File: src/rtl/regfile_rat_mp_pkg.sv
// ============================================================================
// Module   : regfile_rat_mp_pkg
// Brief    : Shared widths and constants for the multi-port regfile / RAT.
//            Optional feature macro: RF_COMMIT_BYPASS_EN
// Revision : 1.0
// ============================================================================
`default_nettype none

package regfile_rat_mp_pkg;
  localparam int XLEN_DEF      = 32;
  localparam int REG_NUM_DEF   = 32;
  localparam int REG_W_DEF     = 5;
  localparam int ROB_W_DEF     = 4;
  localparam int RD_PORTS_DEF  = 2;
  localparam int CMT_PORTS_DEF = 2;

  localparam logic [XLEN_DEF-1:0]  ZERO_WORD = '0;
  localparam logic [ROB_W_DEF-1:0] ZERO_ROB  = '0;
  localparam logic                 TRUE      = 1'b1;
  localparam logic                 FALSE     = 1'b0;
endpackage

`default_nettype wire

File: src/rtl/regfile_rat_mp_rf_read_port.sv
// ============================================================================
// Module   : rf_read_port
// Brief    : One decoder read port: array lookup, x0 masking, optional
//            same-cycle commit bypass (RF_COMMIT_BYPASS_EN).
// Revision : 1.0
// ============================================================================
`default_nettype none

module rf_read_port
  import regfile_rat_mp_pkg::*;
#(
  parameter int XLEN      = XLEN_DEF,
  parameter int REG_NUM   = REG_NUM_DEF,
  parameter int REG_W     = REG_W_DEF,
  parameter int ROB_W     = ROB_W_DEF,
  parameter int CMT_PORTS = CMT_PORTS_DEF
) (
  input  logic [REG_W-1:0]           rd_reg,
  input  logic [XLEN-1:0]            values [REG_NUM],
  input  logic [ROB_W-1:0]           rename [REG_NUM],
  input  logic [REG_NUM-1:0]         busy,
`ifdef RF_COMMIT_BYPASS_EN
  input  logic [CMT_PORTS-1:0]       cmt_eff,
  input  logic [CMT_PORTS*REG_W-1:0] cmt_reg,
  input  logic [CMT_PORTS*ROB_W-1:0] cmt_rob,
  input  logic [CMT_PORTS*XLEN-1:0]  cmt_value,
  input  logic                       alloc_eff,
  input  logic [REG_W-1:0]           alloc_reg,
`endif
  output logic [XLEN-1:0]            rd_value,
  output logic [ROB_W-1:0]           rd_rob,
  output logic                       rd_busy
);

  always_comb begin
    rd_value = '0;
    rd_rob   = '0;
    rd_busy  = FALSE;
    if (rd_reg != '0) begin
      rd_value = values[rd_reg];
      rd_rob   = rename[rd_reg];
      rd_busy  = busy[rd_reg];
`ifdef RF_COMMIT_BYPASS_EN
      // Ascending scan so the youngest matching commit port wins the value.
      for (int j = 0; j < CMT_PORTS; j++) begin
        if (cmt_eff[j] && (cmt_reg[j*REG_W +: REG_W] == rd_reg)) begin
          rd_value = cmt_value[j*XLEN +: XLEN];
          if ((cmt_rob[j*ROB_W +: ROB_W] == rename[rd_reg]) &&
              !(alloc_eff && (alloc_reg == rd_reg)))
            rd_busy = FALSE;
        end
      end
`endif
    end
  end

endmodule

`default_nettype wire

File: src/rtl/regfile_rat_mp.sv
// ============================================================================
// Module   : regfile_rat_mp
// Brief    : Architectural register file with rename table, RD_PORTS reads,
//            one allocation and CMT_PORTS in-order commits per cycle.
//            Optional feature macro: RF_COMMIT_BYPASS_EN
// Revision : 1.0
// ============================================================================
`default_nettype none

module regfile_rat_mp
  import regfile_rat_mp_pkg::*;
#(
  parameter int XLEN      = XLEN_DEF,
  parameter int REG_NUM   = REG_NUM_DEF,
  parameter int REG_W     = REG_W_DEF,
  parameter int ROB_W     = ROB_W_DEF,
  parameter int RD_PORTS  = RD_PORTS_DEF,
  parameter int CMT_PORTS = CMT_PORTS_DEF
) (
  input  logic                       clk,
  input  logic                       rst,
  input  logic                       rdy,
  input  logic [RD_PORTS*REG_W-1:0]  rd_reg,
  output logic [RD_PORTS*XLEN-1:0]   rd_value,
  output logic [RD_PORTS*ROB_W-1:0]  rd_rob,
  output logic [RD_PORTS-1:0]        rd_busy,
  input  logic                       alloc_en,
  input  logic [REG_W-1:0]           alloc_reg,
  input  logic [ROB_W-1:0]           alloc_rob,
  input  logic [CMT_PORTS-1:0]       cmt_en,
  input  logic [CMT_PORTS*REG_W-1:0] cmt_reg,
  input  logic [CMT_PORTS*ROB_W-1:0] cmt_rob,
  input  logic [CMT_PORTS*XLEN-1:0]  cmt_value,
  input  logic                       flush,
  output logic [REG_W:0]             busy_cnt
);

  logic [XLEN-1:0]    values    [REG_NUM];
  logic [ROB_W-1:0]   rename    [REG_NUM];
  logic [REG_NUM-1:0] busy;
  logic [XLEN-1:0]    values_nx [REG_NUM];
  logic [ROB_W-1:0]   rename_nx [REG_NUM];
  logic [REG_NUM-1:0] busy_nx;
  logic [CMT_PORTS-1:0] cmt_eff;
  logic                 alloc_eff;

  always_comb begin
    for (int j = 0; j < CMT_PORTS; j++)
      cmt_eff[j] = rdy && cmt_en[j] && (cmt_reg[j*REG_W +: REG_W] != '0);
    alloc_eff = rdy && alloc_en && (alloc_reg != '0);
  end

  // Priority, lowest to highest: commits (ascending port), allocation, flush.
  always_comb begin
    values_nx = values;
    rename_nx = rename;
    busy_nx   = busy;
    for (int j = 0; j < CMT_PORTS; j++) begin
      if (cmt_eff[j]) begin
        values_nx[cmt_reg[j*REG_W +: REG_W]] = cmt_value[j*XLEN +: XLEN];
        if (busy[cmt_reg[j*REG_W +: REG_W]] &&
            (rename[cmt_reg[j*REG_W +: REG_W]] == cmt_rob[j*ROB_W +: ROB_W]))
          busy_nx[cmt_reg[j*REG_W +: REG_W]] = FALSE;
      end
    end
    if (alloc_eff) begin
      busy_nx[alloc_reg]   = TRUE;
      rename_nx[alloc_reg] = alloc_rob;
    end
    if (flush) begin
      busy_nx = '0;
      for (int i = 0; i < REG_NUM; i++)
        rename_nx[i] = '0;
    end
  end

  always_ff @(posedge clk or posedge rst) begin
    if (rst) begin
      for (int i = 0; i < REG_NUM; i++) begin
        values[i] <= '0;
        rename[i] <= '0;
      end
      busy     <= '0;
      busy_cnt <= '0;
    end else if (rdy) begin
      values   <= values_nx;
      rename   <= rename_nx;
      busy     <= busy_nx;
      busy_cnt <= (REG_W+1)'($countones(busy_nx));
    end
  end

  for (genvar p = 0; p < RD_PORTS; p++) begin : g_rd_port
    rf_read_port #(
      .XLEN      (XLEN),
      .REG_NUM   (REG_NUM),
      .REG_W     (REG_W),
      .ROB_W     (ROB_W),
      .CMT_PORTS (CMT_PORTS)
    ) u_rd_port (
      .rd_reg    (rd_reg[p*REG_W +: REG_W]),
      .values    (values),
      .rename    (rename),
      .busy      (busy),
`ifdef RF_COMMIT_BYPASS_EN
      .cmt_eff   (cmt_eff),
      .cmt_reg   (cmt_reg),
      .cmt_rob   (cmt_rob),
      .cmt_value (cmt_value),
      .alloc_eff (alloc_eff),
      .alloc_reg (alloc_reg),
`endif
      .rd_value  (rd_value[p*XLEN +: XLEN]),
      .rd_rob    (rd_rob[p*ROB_W +: ROB_W]),
      .rd_busy   (rd_busy[p])
    );
  end

endmodule

`default_nettype wire

File: config.mk
export PLATFORM = ihp-sg13g2
export DESIGN_NAME = regfile_rat_mp
export DESIGN_NICKNAME = d
export VERILOG_FILES = /design/src/rtl/regfile_rat_mp_pkg.sv /design/src/rtl/regfile_rat_mp_rf_read_port.sv /design/src/rtl/regfile_rat_mp.sv
export SDC_FILE = /design/constraint.sdc
export NUM_CORES = 2
export LEC_CHECK = 0
export BUFFER_PORTS_ARGS = -buffer_cell sg13g2_buf_2
export CAP_MARGIN = 40
export CORE_AREA = 20 20 545 810
export DETAILED_ROUTE_END_ITERATION = 6
export DIE_AREA = 0 0 565 830
export PLACE_DENSITY = 0.57
export SETUP_SLACK_MARGIN = 0.5
export SLEW_MARGIN = 20
export SYNTH_ARGS = -nofsm -noshare
export SYNTH_HDL_FRONTEND = slang
export SYNTH_SLANG_ARGS = --single-unit
File: constraint.sdc
create_clock -name clk -period 52.4 [get_ports clk]
set_input_delay 2.62 -clock clk [delete_from_list [all_inputs] [get_ports clk]]
set_output_delay 2.62 -clock clk [all_outputs]
set_load 0.05 [all_outputs]
File: ihp-sg13g2_excerpts/config.mk
# Some lines of ihp-sg13g2/config.mk
# The design's config.mk overrides what is set with ?=.
export DONT_USE_CELLS += \
sg13g2_lgcp_1 \
sg13g2_sighold \
sg13g2_slgcp_1 \
sg13g2_dfrbp_2
export CORE_MARGIN ?= 17.5
export PLACE_DENSITY ?= 0.65
export MIN_ROUTING_LAYER    ?= Metal2
export MAX_ROUTING_LAYER    ?= Metal5
File: ihp-sg13g2_excerpts/tech.lef
# Some lines of ihp-sg13g2/lef/sg13g2_tech.lef
LAYER Metal1
  TYPE ROUTING ;
  DIRECTION HORIZONTAL ;
  PITCH 0.42 ;
  WIDTH 0.16 ;
END Metal1
LAYER Metal2
  TYPE ROUTING ;
  DIRECTION VERTICAL ;
  PITCH 0.48 ;
  WIDTH 0.20 ;
END Metal2
LAYER Metal3
  TYPE ROUTING ;
  DIRECTION HORIZONTAL ;
  PITCH 0.42 ;
  WIDTH 0.20 ;
END Metal3
LAYER Metal4
  TYPE ROUTING ;
  DIRECTION VERTICAL ;
  PITCH 0.48 ;
  WIDTH 0.20 ;
END Metal4
LAYER Metal5
  TYPE ROUTING ;
  DIRECTION HORIZONTAL ;
  PITCH 0.42 ;
  WIDTH 0.20 ;
END Metal5
# Some lines of ihp-sg13g2/lef/sg13g2_stdcell.lef
SITE CoreSite
  CLASS CORE ;
  SIZE 0.48 BY 3.78 ;
END CoreSite
File: ihp-sg13g2_excerpts/setRC.tcl
# Some lines of ihp-sg13g2/setRC.tcl
# Resistance in kohm and capacitance in pF, per um of wire. Final timing uses extracted values instead.
set_layer_rc -layer Metal2 -resistance 2.53519E-03 -capacitance 1.69121E-04
set_layer_rc -layer Metal3 -resistance 1.54329E-03 -capacitance 1.82832E-04
set_layer_rc -layer Metal4 -resistance 6.31424E-04 -capacitance 1.66454E-04
set_layer_rc -layer Metal5 -resistance 6.84051E-04 -capacitance 8.57431E-05
set_wire_rc -signal -resistance 2.07259E-03 -capacitance 1.73072E-04
set_wire_rc -clock -resistance 2.48603E-03 -capacitance 1.44812E-04
File: ihp-sg13g2_excerpts/cells.lib
/* Parts of the Liberty data used for synthesis and timing (excerpt, values as in the source). It
   holds, for a selection of cell families, the type with the most total area after synthesis. It
   also covers part of the worst setup path after synthesis. Delay tables are given for some arcs of
   that path, cut to the rows and columns near its slews and loads. Of an arc's conditions, only
   those that set its delay on the path are kept. Other cells, attributes and tables are omitted. */
/* ihp-sg13g2/lib/sg13g2_stdcell_typ_1p20V_25C.lib */
library (sg13g2_stdcell_typ_1p20V_25C) {
  delay_model : table_lookup;
  capacitive_load_unit (1,pf);
  leakage_power_unit : "1pW";
  time_unit : "1ns";
  voltage_unit : "1V";
  nom_temperature : 25;
  nom_voltage : 1.2;
  operating_conditions (sg13g2_stdcell_typ_1p20V_25C) {
    process : 1;
    temperature : 25;
    voltage : 1.2;
  }
  lu_table_template (TIMING_DELAY_7x7ds1) {
    variable_1 : input_net_transition;
    variable_2 : total_output_net_capacitance;
  }
  cell (sg13g2_a21oi_1) {
    area : 9.072;
    cell_leakage_power : 114.477;
    pin (Y) {
      direction : "output";
      function : "!((A1*A2)+B1)";
      max_capacitance : 0.3;
    }
    pin (A1) {
      direction : "input";
      capacitance : 0.00301392;
    }
    pin (A2) {
      direction : "input";
      capacitance : 0.00304949;
    }
    pin (B1) {
      direction : "input";
      capacitance : 0.00287829;
    }
  }
  cell (sg13g2_buf_1) {
    area : 7.2576;
    cell_leakage_power : 110.317;
    pin (X) {
      direction : "output";
      function : "A";
      max_capacitance : 0.3;
      timing () {
        related_pin : "A";
        timing_sense : positive_unate;
        timing_type : combinational;
        cell_rise (TIMING_DELAY_7x7ds1) {
          index_1 ("0.0186, 0.0966, 0.174, 0.3294, 0.6408, 1.263");
          index_2 ("0.001, 0.0234, 0.039, 0.0648, 0.108");
          values ( \
            "0.0497009, 0.115315, 0.158891, 0.230819, 0.350969", \
            "0.0829743, 0.149228, 0.192875, 0.26469, 0.385024", \
            "0.103788, 0.170779, 0.214343, 0.286279, 0.406452", \
            "0.132908, 0.202704, 0.246186, 0.317797, 0.437829", \
            "0.172056, 0.249008, 0.292117, 0.363637, 0.483223", \
            "0.224761, 0.315172, 0.358203, 0.429152, 0.5489" \
          );
        }
      }
    }
    pin (A) {
      direction : "input";
      capacitance : 0.00226339;
    }
  }
  cell (sg13g2_dfrbpq_1) {
    area : 48.9888;
    cell_leakage_power : 510.516;
    pin (Q) {
      direction : "output";
      function : "IQ";
      max_capacitance : 0.3;
    }
    pin (CLK) {
      direction : "input";
      capacitance : 0.00276968;
    }
    pin (D) {
      direction : "input";
      capacitance : 0.00141962;
    }
    pin (RESET_B) {
      direction : "input";
      capacitance : 0.00508666;
    }
    ff (IQ,IQN) {
      clear : "RESET_B'";
      clocked_on : "CLK";
      next_state : "D";
    }
  }
  cell (sg13g2_mux2_1) {
    area : 18.144;
    pin (X) {
      direction : "output";
      function : "(!S*A0)+(S*A1)";
      max_capacitance : 0.3;
      timing () {
        related_pin : "A1";
        timing_sense : positive_unate;
        timing_type : combinational;
        cell_fall (TIMING_DELAY_7x7ds1) {
          index_1 ("0.0186, 0.0966");
          index_2 ("0.039, 0.0648");
          values ( \
            "0.209285, 0.267736", \
            "0.242149, 0.300674" \
          );
        }
      }
    }
    pin (A0) {
      direction : "input";
      capacitance : 0.00278055;
    }
    pin (A1) {
      direction : "input";
      capacitance : 0.00288461;
    }
    pin (S) {
      direction : "input";
      capacitance : 0.00505031;
    }
  }
  cell (sg13g2_mux4_1) {
    area : 38.1024;
    cell_leakage_power : 464.975;
    pin (X) {
      direction : "output";
      function : "(A0*(!S0*!S1))+(A1*(S0*!S1))+(A2*(!S0*S1))+(A3*(S0*S1))";
      max_capacitance : 0.3;
      timing () {
        related_pin : "S0";
        timing_sense : negative_unate;
        timing_type : combinational;
        when : "(A2 * !A3 * S1)";
        cell_fall (TIMING_DELAY_7x7ds1) {
          index_1 ("0.3294, 0.6408");
          index_2 ("0.001, 0.0234, 0.039");
          values ( \
            "0.296848, 0.377372, 0.417106", \
            "0.352369, 0.433161, 0.472763" \
          );
        }
      }
    }
    pin (A0) {
      direction : "input";
      capacitance : 0.0027824;
    }
    pin (A1) {
      direction : "input";
      capacitance : 0.00275974;
    }
    pin (A2) {
      direction : "input";
      capacitance : 0.00278105;
    }
    pin (A3) {
      direction : "input";
      capacitance : 0.00284281;
    }
    pin (S0) {
      direction : "input";
      capacitance : 0.00824878;
    }
    pin (S1) {
      direction : "input";
      capacitance : 0.00501805;
    }
  }
  cell (sg13g2_o21ai_1) {
    area : 9.072;
    cell_leakage_power : 126.64;
    pin (Y) {
      direction : "output";
      function : "!((A1+A2)*B1)";
      max_capacitance : 0.3;
    }
    pin (A1) {
      direction : "input";
      capacitance : 0.00337155;
    }
    pin (A2) {
      direction : "input";
      capacitance : 0.0033406;
    }
    pin (B1) {
      direction : "input";
      capacitance : 0.00320963;
    }
  }
}
==> Cells and area after synthesis, for the excerpt's cell types <==
{ "synth_cell_usage": {"columns": ["cell", "n", "area_um2"], "rows": [
  ["dfrbpq_1", 1158, 56729.0],
  ["mux4_1", 605, 23052.0],
  ["o21ai_1", 1204, 10922.7],
  ["a21oi_1", 1147, 10405.6],
  ["buf_1", 1275, 9253.4],
  ["mux2_1", 232, 4209.4],
  ["other types (32)", 3322, 29335.2],
  ["all cells", 8943, 143907.3]
]} }

==> Cell delays on the worst setup path before layout <==
Ideal clock, no wire load.
{ "synth_launch": {"path_type": "in2out", "input_arrival_ns": 2.6200} }
{ "synth_path_arcs": {"columns": ["cell", "arc", "edges", "input_transition_ns", "fanout", "output_load_pF", "cell_delay_ns", "t_out_ns"], "rows": [
  ["buf_1", "A -> X", "rise -> rise", 0.0000, 5, 0.0121, 0.0741, 2.6941],
  ["buf_1", "A -> X", "rise -> rise", 0.0583, 8, 0.0260, 0.1400, 2.8341],
  ["buf_1", "A -> X", "rise -> rise", 0.1145, 10, 0.0908, 0.3420, 3.1761],
  ["buf_1", "A -> X", "rise -> rise", 0.3756, 10, 0.0566, 0.3020, 3.4781],
  ["buf_1", "A -> X", "rise -> rise", 0.2391, 10, 0.0983, 0.3926, 3.8707],
  ["mux4_1", "S0 -> X", "rise -> fall", 0.4064, 1, 0.0028, 0.3172, 4.1879],
  ["mux2_1", "A1 -> X", "fall -> fall", 0.0461, 1, 0.0500, 0.2458, 4.4337]
]} }
{ "synth_capture": {"arrival_time_ns": 4.4337, "t_required_ns": 49.7800, "setup_slack_ns": 45.3463} }

==> results.sh <==
export IMPL_final_setup_skew_ns=0.0161
export IMPL_cp_end_kind="primary output"
export IMPL_hold_depth=2
export IMPL_crit_required_ns=49.78
export IMPL_crit_type="input pin to primary output"
export IMPL_die_h_um=830
export IMPL_rr_worst_depth=21
export IMPL_grt_pass1_wl_mm=644
export IMPL_netSwitchingFraction_pct=22.2
export IMPL_htree_levels=5
export IMPL_grt_busiest_layer="Metal2"
export IMPL_die_x_um=565
export IMPL_cts_sinks=1158
export IMPL_finalWorstSetupSlack_ns=43.35
export IMPL_r2r_start="rename[56]"
export IMPL_yosys_warnings=1
export IMPL_finalSetupViolCount=0
export IMPL_pwr_share_clk_pct=30.6
export IMPL_num_nets_final=9511
export IMPL_synth_seq_cells=1158
export IMPL_p_seq_share_pct=52.6
export IMPL_grt_pass1_vias=69700
export IMPL_period_minus_slack_ns=9.05
export IMPL_syn_to_final_growth_pct=7.41
export IMPL_synthFlopType="dfrbpq_1"
export IMPL_yosysSeqAreaShare_pct=39.4
export IMPL_antenna_found_initial=23
export IMPL_root_buffer="buf_16"
export IMPL_grt_metal2_usage_pct=29.0
export IMPL_dr_pass1_iters=6
export IMPL_hp_start="busy_cnt[5]"
export IMPL_cts_tree="done"
export IMPL_power_density_nw_per_um2=18.6
export IMPL_hold_path_class="register to register"
export IMPL_cts_setup_buffers=0
export IMPL_netlist_instances=8943
export IMPL_n_tap_cell=0
export IMPL_synth_cell_type_count=38
export IMPL_rsz0062_at_grt="false"
export IMPL_place_port_buffers=187
export IMPL_ir_drop_mv=1.07
export IMPL_grt_metal4_usage_pct=1.85
export IMPL_slew_violations=0
export IMPL_pre_cts_slack_ns=43.46
export IMPL_cts_buffers=186
export IMPL_cts_resized=0
export IMPL_layout_common_cells="1,444 x buf_1, 1,221 x nand2_1, 1,204 x o21ai_1"
export IMPL_drt_initial_drc_count=6750
export IMPL_start_util_pct=34.9
export IMPL_crit_path_start_kind="input pin"
export IMPL_num_io_pins=188
export IMPL_cp_arrival_ns=6.43
export IMPL_drt_wl_total_mm=470
export IMPL_p_leak_uw=16.9
export IMPL_hold_violations=0
export IMPL_hpwl_mm=375
export IMPL_core_um2=412000
export IMPL_grt_usage_pct=12.4
export IMPL_overflow=0
export IMPL_hold_end="busy_cnt[5]"
export IMPL_max_freq_ghz=0.111
export IMPL_via_count=74800
export IMPL_rows=208
export IMPL_path_clk_slew_ns=0.02
export IMPL_gp_congestion=0.579
export IMPL_p_int_uw=2220
export IMPL_syn_nets=9051
export IMPL_r2r_slack_ns=47.54
export IMPL_grtUsagemetal3_pct=19.5
export IMPL_fanout_violations=0
export IMPL_drtAntennaViolNets=0
export IMPL_r2r_end="busy_cnt[5]"
export IMPL_wl_per_cell_um=49.9
export IMPL_layout_cells_non_filler=9425
export IMPL_layout_commonest_cell="buf_1"
export IMPL_finalCritPeriodShare_pct=17.3
export IMPL_numPlacedInstances=9215
export IMPL_worstMarginPinSlew_ns=1.36
export IMPL_worstPathMaxFanout=8
export IMPL_fillers=25800
export IMPL_hold_buffers=0
export IMPL_drive_gt1_share_pct=4.32
export IMPL_clk_path_buf_depth=4
export IMPL_comb_power_share_pct=16.8
export IMPL_maxSlewHeadroom_pct=45.7
export IMPL_viasPerCell=7.93
export IMPL_status="finished, final reports clean"
export IMPL_avgSynthCellArea_um2=16.1
export IMPL_setup_tns_ns=0
export IMPL_clk_latency_ns=0.41
export IMPL_drc=0
export IMPL_drv_cap=0
export IMPL_grt_max_degree=9
export IMPL_die_area_um2=469000
export IMPL_p_switching_uw=639
export IMPL_netlist_area_um2=144000
-- area by class of cell --
class                   instances  area, um^2  share of cell area (%)
flip-flops and latches       1158       56700                    36.7
inverters                     138         751                   0.486
diodes                          8        43.5                  0.0282
multi-input cells            6288       75700                    49.0
clock inverters                 1        7.26                 0.00470
repair buffers               1631       12200                    7.88
clock buffers                 201        9120                    5.90
-- power groups by stage --
stage          registers, uW  logic (uW)  clock network (uW)
2_1_floorplan           1560         374                   0
3_3_place_gp            1520         466                   0
3_5_place_dp            1520         474                   0
4_1_cts                 1510         477                 858
5_1_grt                 1520         518                 892
6_report                1510         482                 881
-- worst max path at each step --
stage                   start            to  cells past startpoint
detailed placement  rd_reg[6]  rd_value[60]                     13
finish              rd_reg[6]  rd_value[60]                     13
global route        rd_reg[6]  rd_value[60]                     13
CTS                 rd_reg[6]  rd_value[60]                     13
global placement    rd_reg[6]  rd_value[60]                     13
floorplan                 rst       busy[0]                      1
-- critical path, cell delays in order --
cell and delay (ns):
buf_2 0.06, buf_1 0.34, buf_1 0.34, buf_1 0.35
buf_1 0.30, buf_1 0.36, buf_1 0.41, buf_1 0.43
buf_1 0.35, mux4_1 0.31, mux4_1 0.21, mux2_1 0.16
buf_2 0.16
-- layer usage --
layer	share of wire [%]	wire length, um
Metal5	0.55	2570
Metal4	9.8	46100
Metal3	44	205000
Metal2	46	216000
-- cells in the mapped netlist, drive strengths merged, types with 3 or more instances --
| cell type | n | share of area, % |
|---|---|---|
| a21o | 12 | 0.11 |
| a21oi | 1152 | 7.3 |
| a221oi | 166 | 1.7 |
| a22oi | 96 | 0.72 |
| and2 | 103 | 0.65 |
| and3 | 11 | 0.097 |
| and4 | 3 | 0.030 |
| buf | 1359 | 7.4 |
| dfrbpq | 1158 | 39 |
| inv | 138 | 0.52 |
| mux2 | 233 | 2.9 |
| mux4 | 605 | 16 |
| nand2 | 1222 | 6.2 |
| nand2b | 37 | 0.23 |
| nand3 | 30 | 0.19 |
| nand3b | 5 | 0.044 |
| nand4 | 19 | 0.14 |
| nor2 | 244 | 1.2 |
| nor2b | 1012 | 6.4 |
| nor3 | 36 | 0.25 |
| nor4 | 22 | 0.19 |
| o21ai | 1204 | 7.6 |
| or2 | 19 | 0.12 |
| or3 | 4 | 0.035 |
| xnor2 | 33 | 0.33 |
| xor2 | 18 | 0.18 |
-- sequential cells by signal, summed over array words and instances, names as in the netlist --
signal,count
values,992
rename,128
busy,32
busy_cnt,6
-- per-stage QoR --
stage | total power [uW] | hold WS (ns) | cell area (um^2) | util [%]
floorplan | 1940 | 0.318 | 144000 | -
global placement | 1980 | 0.287 | 145000 | 35.2
detailed placement | 1990 | 0.281 | 145000 | 35.2
CTS | 2840 | 0.300 | 155000 | 37.5
global route | 2930 | 0.316 | 155000 | 37.5
finish | 2870 | 0.298 | 155000 | 37.5
-- kinds of logic (layout without fill, tap and decap cells) --
family          after synthesis  in the layout  synth area share, %
compound gates             2630           2630                 17.4
xor+xnor                     51             51                0.514
buf+inv                    1497           1971                 7.95
flops                      1158           1158                 39.4
mux                         838            838                 19.0
other cells                   0              8                    0
simple gates               2769           2769                 15.8
Note: power is estimated with default switching activity, not from simulation.
